$ cat config.mk
export PLATFORM = asap7
export DESIGN_NAME = rx_sample_datapath
export DESIGN_NICKNAME = d
export VERILOG_FILES = /design/src/rtl/rx_pkg.sv /design/src/rtl/sipo_shifter.sv /design/src/rtl/rx_sample_datapath.sv
export SDC_FILE = /design/constraint.sdc
export NUM_CORES = 1
export LEC_CHECK = 0
export BUFFER_PORTS_ARGS = -buffer_cell BUFx2_ASAP7_75t_R
export CAP_MARGIN = 20
export CORE_MARGIN = 1
export CORE_UTILIZATION = 45
export CORNER = TC
export CTS_CLUSTER_SIZE = 8
export DETAILED_ROUTE_END_ITERATION = 7
export GPL_TIMING_DRIVEN = 1
export PLACE_DENSITY = 0.75
export SETUP_SLACK_MARGIN = 2.0
export SLEW_MARGIN = 25
export SYNTH_ARGS = -nofsm -noshare
export SYNTH_HDL_FRONTEND = slang
export SYNTH_SLANG_ARGS = --single-unit
$ cat constraint.sdc
# times in ps, capacitances in fF
create_clock -name clk -period 205 [get_ports clk]
set_input_delay 20.5 -clock clk [delete_from_list [all_inputs] [get_ports clk]]
set_output_delay 20.5 -clock clk [all_outputs]
set_load 2 [all_outputs]
$ cat src/rtl/rx_pkg.sv
// Shared defaults for the UART receiver sample datapath.
package rx_pkg;

  localparam int unsigned CNT_WIDTH_DEF = 3;
  localparam int unsigned SIZE_DEF      = 8;

  // Counter decode points for the default oversample width.
  localparam int unsigned MID  = 2 ** (CNT_WIDTH_DEF - 1);
  localparam int unsigned WRAP = (2 ** CNT_WIDTH_DEF) - 1;

endpackage

$ cat src/rtl/sipo_shifter.sv
// Serial-in/parallel-out shift register with saturating fill count and parity.
module sipo_shifter
  import rx_pkg::*;
#(
  parameter int unsigned SIZE = SIZE_DEF
) (
  input  logic            clk,
  input  logic            reset,
  input  logic            sr_clr,
  input  logic            sr_shift,
  input  logic            sr_in,
  output logic [SIZE-1:0] sr_out,
  output logic            sr_parity,
  output logic            sr_full
);

  localparam int unsigned CW = $clog2(SIZE + 1);

  logic [SIZE-1:0] sr_q,    sr_d;
  logic [CW-1:0]   count_q, count_d;
  logic            full_q,  full_d;

  // New bits enter at the MSB so the first bit received lands in bit 0.
  always_comb begin
    sr_d    = sr_q;
    count_d = count_q;
    if (sr_clr) begin
      sr_d    = '0;
      count_d = '0;
    end else if (sr_shift) begin
      sr_d = {sr_in, sr_q[SIZE-1:1]};
      if (count_q != CW'(SIZE)) begin
        count_d = count_q + CW'(1);
      end
    end
    full_d = (count_d == CW'(SIZE));
  end

  always_ff @(posedge clk or posedge reset) begin
    if (reset) begin
      sr_q    <= '0;
      count_q <= '0;
      full_q  <= 1'b0;
    end else begin
      sr_q    <= sr_d;
      count_q <= count_d;
      full_q  <= full_d;
    end
  end

  assign sr_out    = sr_q;
  assign sr_parity = ^sr_q;
  assign sr_full   = full_q;

endmodule

$ cat src/rtl/rx_sample_datapath.sv
// UART receiver datapath: oversample counter with mid/wrap decodes plus SIPO shifter.
module rx_sample_datapath
  import rx_pkg::*;
#(
  parameter int unsigned CNT_WIDTH = CNT_WIDTH_DEF,
  parameter int unsigned SIZE      = SIZE_DEF
) (
  input  logic                 clk,
  input  logic                 reset,
  input  logic                 cnt_clr,
  input  logic                 cnt_en,
  output logic [CNT_WIDTH-1:0] cnt_out,
  output logic                 cnt_mid,
  output logic                 cnt_wrap,
  input  logic                 sr_clr,
  input  logic                 sr_shift,
  input  logic                 sr_in,
  output logic [SIZE-1:0]      sr_out,
  output logic                 sr_parity,
  output logic                 sr_full
);

  localparam logic [CNT_WIDTH-1:0] CNT_MID  = CNT_WIDTH'(2 ** (CNT_WIDTH - 1));
  localparam logic [CNT_WIDTH-1:0] CNT_WRAP = '1;

  logic [CNT_WIDTH-1:0] cnt_q, cnt_d;

  // Clear beats enable; the increment wraps naturally at the counter width.
  always_comb begin
    cnt_d = cnt_q;
    if (cnt_clr) begin
      cnt_d = '0;
    end else if (cnt_en) begin
      cnt_d = cnt_q + CNT_WIDTH'(1);
    end
  end

  always_ff @(posedge clk or posedge reset) begin
    if (reset) begin
      cnt_q <= '0;
    end else begin
      cnt_q <= cnt_d;
    end
  end

  assign cnt_out  = cnt_q;
  assign cnt_mid  = (cnt_q == CNT_MID);
  assign cnt_wrap = (cnt_q == CNT_WRAP);

  sipo_shifter #(
    .SIZE (SIZE)
  ) u_sipo (
    .clk       (clk),
    .reset     (reset),
    .sr_clr    (sr_clr),
    .sr_shift  (sr_shift),
    .sr_in     (sr_in),
    .sr_out    (sr_out),
    .sr_parity (sr_parity),
    .sr_full   (sr_full)
  );

endmodule

Word level (Yosys, flattened, before mapping)
Index checks and enable logic that the tools add are counted.
{"block": "op_classes", "add_sub_neg": 2, "n_eq_ne": 4, "muxes": 7, "reduce_logical": 3}
{"op": "2-to-1 mux 8 bit", "n": 2}
{"op": "2-to-1 mux 4 bit", "n": 3}
{"op": "XOR reduction 8 bit", "n": 1}
{"op": "== test 3 bit, second input constant", "n": 2}
{"op": "2-to-1 mux 3 bit", "n": 2}
{"op": "adder 4 x 1 -> 4 bit, second input constant", "n": 1}
{"op": "== test 4 bit, second input constant", "n": 1}
{"op": "inequality test 4 bit, second input constant", "n": 1}
{"op": "nonzero test 2 bit", "n": 2}
{"op": "adder 3 x 1 -> 3 bit, second input constant", "n": 1}
{"block": "totals", "register_bits": 16, "input_bits": 7, "output_inout_bits": 15, "word_cells": 20}

Logic depth before layout (Yosys ltp)
{"block": "depth", "word_depth": 5, "depth_mapped": 4, "depth_no_buf": 3}

Modules after synthesis
Synthesis repeated with hierarchy kept, for this count alone.
{"block": "unflattened", "cells_unflattened": 92, "area_unflattened_um2": 13.399}
{"module": "sipo_shifter", "instances": 1, "cells_each": 72, "area_per_inst_um2": 10.818, "seq_area_each_um2": 4.928}
{"module": "rx_sample_datapath", "instances": 1, "cells_each": 20, "area_per_inst_um2": 2.581, "seq_area_each_um2": 1.137}

Worst setup path after synthesis
No wires, ideal clock.
{"block": "synth_timing", "path_kind": "reg2out", "startpoint": "register u_sipo.sr_q[7], in the netlist u_sipo.sr_out[7]", "endpoint": "output sr_parity", "arrival_ps": 158.6, "required_time_ps": 184.5, "setup_slack_ps": 25.9, "stages_incl_launch_ff": 4, "path_buffers": 0, "cell_sequence": "DFFASRHQNx1 XOR2x1 XNOR2x1 XNOR2x1"}
{"block": "synth_between", "elab_chain_cells": 1}
{"item": "start, declared", "line_no": "sipo_shifter.sv:19", "rtl": "logic [SIZE-1:0] sr_q, sr_d;"}
{"item": "start signal, assigned", "line_no": "sipo_shifter.sv:45", "rtl": "sr_q <= sr_d;"}
{"item": "XOR reduction 8 bit", "line_no": "sipo_shifter.sv:52", "rtl": "assign sr_parity = ^sr_q;"}
{"item": "end, declared", "line_no": "rx_sample_datapath.sv:19", "rtl": "output logic sr_parity,"}
No other way between the ends.

Final worst setup path
{"block": "layout_timing", "startpoint": "register u_sipo.sr_q[6], in the netlist u_sipo.sr_out[6]", "endpoint": "output sr_parity"}
Same word-level chain as after synthesis.

==> impl_metrics.tcl <==
set metrics [dict create \
    grt_first_pass_wirelength_um 385 \
    antenna_cells 0 \
    layout.nets 151 \
    grt_overflow_total 0 \
    layout.cells.non_filler 181 \
    yosys-top-cells-count "INVx1 (18), DFFASRHQNx1 (16), NAND2x1 (10)" \
    tightest_slew_ps 134 \
    vdd_drop_max_uv 4950 \
    status "finished with violations" \
    grt_setup_unrepaired "true" \
    reg2regPathDepth 3 \
    core_area_um2 27.7 \
    cts_tree "done" \
    htree_levels 1 \
    clk_pin_slew_ps 30 \
    cts_buffer_depth 2 \
    start_kind "flop" \
    multi_input_area_um2 5.72 \
    clock_latency_ps 44 \
    detail-route-antenna-nets 0 \
    dp_hpwl_um 168 \
    gp_congestion 0.459 \
    die_h_um 7.43 \
    fin_util_pct 64.9 \
    max_stage_delay_ps 72 \
    total_power_uw 193 \
    yosysWarnings 1 \
    die-width_um 7.43 \
    critical_path_cell_count 4 \
    post-route-drc-count 0 \
    synth_most_common_cell "INVx1" \
    dpl.cell_count 168 \
    r2r_start "u_sipo.count_q[0]" \
    layout-drive-gt1-share_pct 46.2 \
    worst-setup-path-type "reg -> out" \
    cts_buffers 3 \
    finalHoldViolCount 0 \
    tns_ps -35.2 \
    setup_viol 1 \
    fin_hold_ws_ps 2.31 \
    num_rows 19 \
    syn-cell-area_um2 13.3 \
    synth_top_area_cell "DFFASRHQNx1" \
    post-place-ws_ps 15.5 \
    fill_cells 149 \
    fmax_mhz 4160 \
    cp.required_ps 185 \
    rr_endpoint "u_sipo.count_q[3]" \
    area_growth_pct 35.5 \
    path_delay_family "XOR/XNOR gates" \
    syn_inst 89 \
    timing.critical_path.mode_cell "XNOR2x1" \
    drv_cap 0 \
    grt_util_all_layers_pct 5.22 \
    ys_seq_area_share_pct 45.7 \
    portBuffers 21 \
    grt_pass1_vias 944 \
    setup_slack_ps -35.2 \
    dr.pass1.iters 3 \
    synth_top_area_share_pct 45.7 \
    crit_slowest_cell "DFFASRHQNx1" \
    num_vias 906 \
    holdCritPathClass "in -> async" \
    finalCritPeriodShare_pct 117 \
    relSlewSlack_pct 58.0 \
    critPathCaptureType "output pin" \
    path_cells "XOR2x1 -> XNOR2x1 -> XNOR2x1 -> BUFx3" \
    worst-path-max-fanout 2 \
    drt_iter0_drc 8 \
    cellLeakagePower_nw 13.2 \
    synth-main-ff-cell "DFFASRHQNx1" \
    placed_area_um2 16.7 \
    postLayoutCellArea_um2 18.0 \
    start_util_pct 47.9 \
    synth_area_per_cell_um2 0.149 \
    path_buf_inv 1 \
    dieArea_um2 55.2 \
    fin_skew_ps 3.55 \
    numClockSinks 16 \
    wl_per_cell_um 1.20 \
    r2r_setup_slack_ps 22 \
    violations "setup timing" \
    endpoint "sr_parity" \
    root_buffer "BUFx2" \
    setup.worst_path.start "u_sipo.sr_out[6]" \
    grt_max_degree 17 \
    synth_cell_types 23 \
    period_minus_slack_ps 240 \
    synthArstFlopShare_pct 100 \
    register_area_um2 6.07 \
    ys_ff_latch 16 \
    power_density_nw_per_um2 10700 \
    final_max_slew_viol_count 0 \
    finalWirelength_um 217 \
    worstPathArrival_ps 220 \
    ioPinCount 22 \
    synthTopCellsByArea "DFFASRHQNx1 (46%), OA211x2 (7.9%), NAND2x1 (6.6%)" \
    viasPerCell 5.01 \
]
-- layer usage --
metal	global-route usage [%]	vias to the layer above	wire [um]
M7	0	-	0
M6	0	0	0
M5	3.62	0	14
M4	1.01	15	11
M3	10.4	35	106
M2	10.6	488	85
M1	-	368	-
-- worst min-delay path by stage --
| stage | from | cells after the start | endpoint | slack, ps |
|---|---|---|---|---|
| 2_1_floorplan | sr_clr | 1 | u_sipo.count_q[0] | 15 |
| 3_3_place_gp | sr_clr | 2 | u_sipo.count_q[0] | 34 |
| 4_1_cts | sr_in | 2 | u_sipo.sr_out[7] | 0.9 |
| 3_5_place_dp | sr_clr | 2 | u_sipo.count_q[0] | 34 |
| 6_report | reset | 2 | u_sipo.sr_out[0] | 2 |
| 5_1_grt | cnt_en | 3 | cnt_out[1] | 2 |
-- worst reg2reg max path, stage by stage (launching register included) --
cell and delay, ps:
DFFASRHQNx1 84, OR2x2 37, OA31x2 27, OA21x2 21
-- logic make-up (layout without fill, tap and decap cells) --
kind of cell | count (synthesis) | after routing | synth area share [%]
DFF | 16 | 16 | 45.7
xor gates and xnor gates | 8 | 8 | 10.1
AOI/OAI and AO/OA | 19 | 19 | 17.6
other | 1 | 16 | 0.329
buffers and inverters | 22 | 61 | 11.0
and+or+nand+nor | 23 | 23 | 15.4
-- state kept, by name, indices dropped and copies added (netlist names) --
register	flops
cnt_out	3
u_sipo.sr_out	8
u_sipo.count_q	4
u_sipo.sr_full	1
-- layout by cell type (no fill, tap or decap), drive strengths merged --
cell type / instances
NAND2: 10
INV: 19
AOI21: 2
DFFASRHQN: 16
AO31: 1
AND3: 4
OR3: 2
OR2: 2
OA211: 9
NOR2: 2
TIEHI: 16
OA31: 1
AO21: 2
XNOR2: 7
BUF: 42
OA21: 3
OAI21: 1
AND4: 2
AND2: 1
XOR2: 1
-- cell type report --
class | count | area share (%)
sequential | 16 | 33.7
multi-input combinational | 50 | 31.8
timing repair buffer | 38 | 17.3
tap | 38 | 6.16
inverter | 19 | 5.02
tie | 16 | 3.89
clock buffer | 4 | 2.19
-- timing repair --
action / 4_1_cts / 5_1_grt
setup buffers: 5 / 2
pin swaps: 1 / 2
gates resized for setup: 7 / 5
hold buffers: 3 / 1
hold endpoints to repair: 3 / 1
setup endpoints to repair: 3 / 6
-- power by group --
group	internal (mW)	total, mW	switching (mW)
combinational	0.0330	0.0620	0.0290
sequential	0.0643	0.0694	0.00505
clock	0.0314	0.0615	0.0301
(Power assumes the default switching activity.)
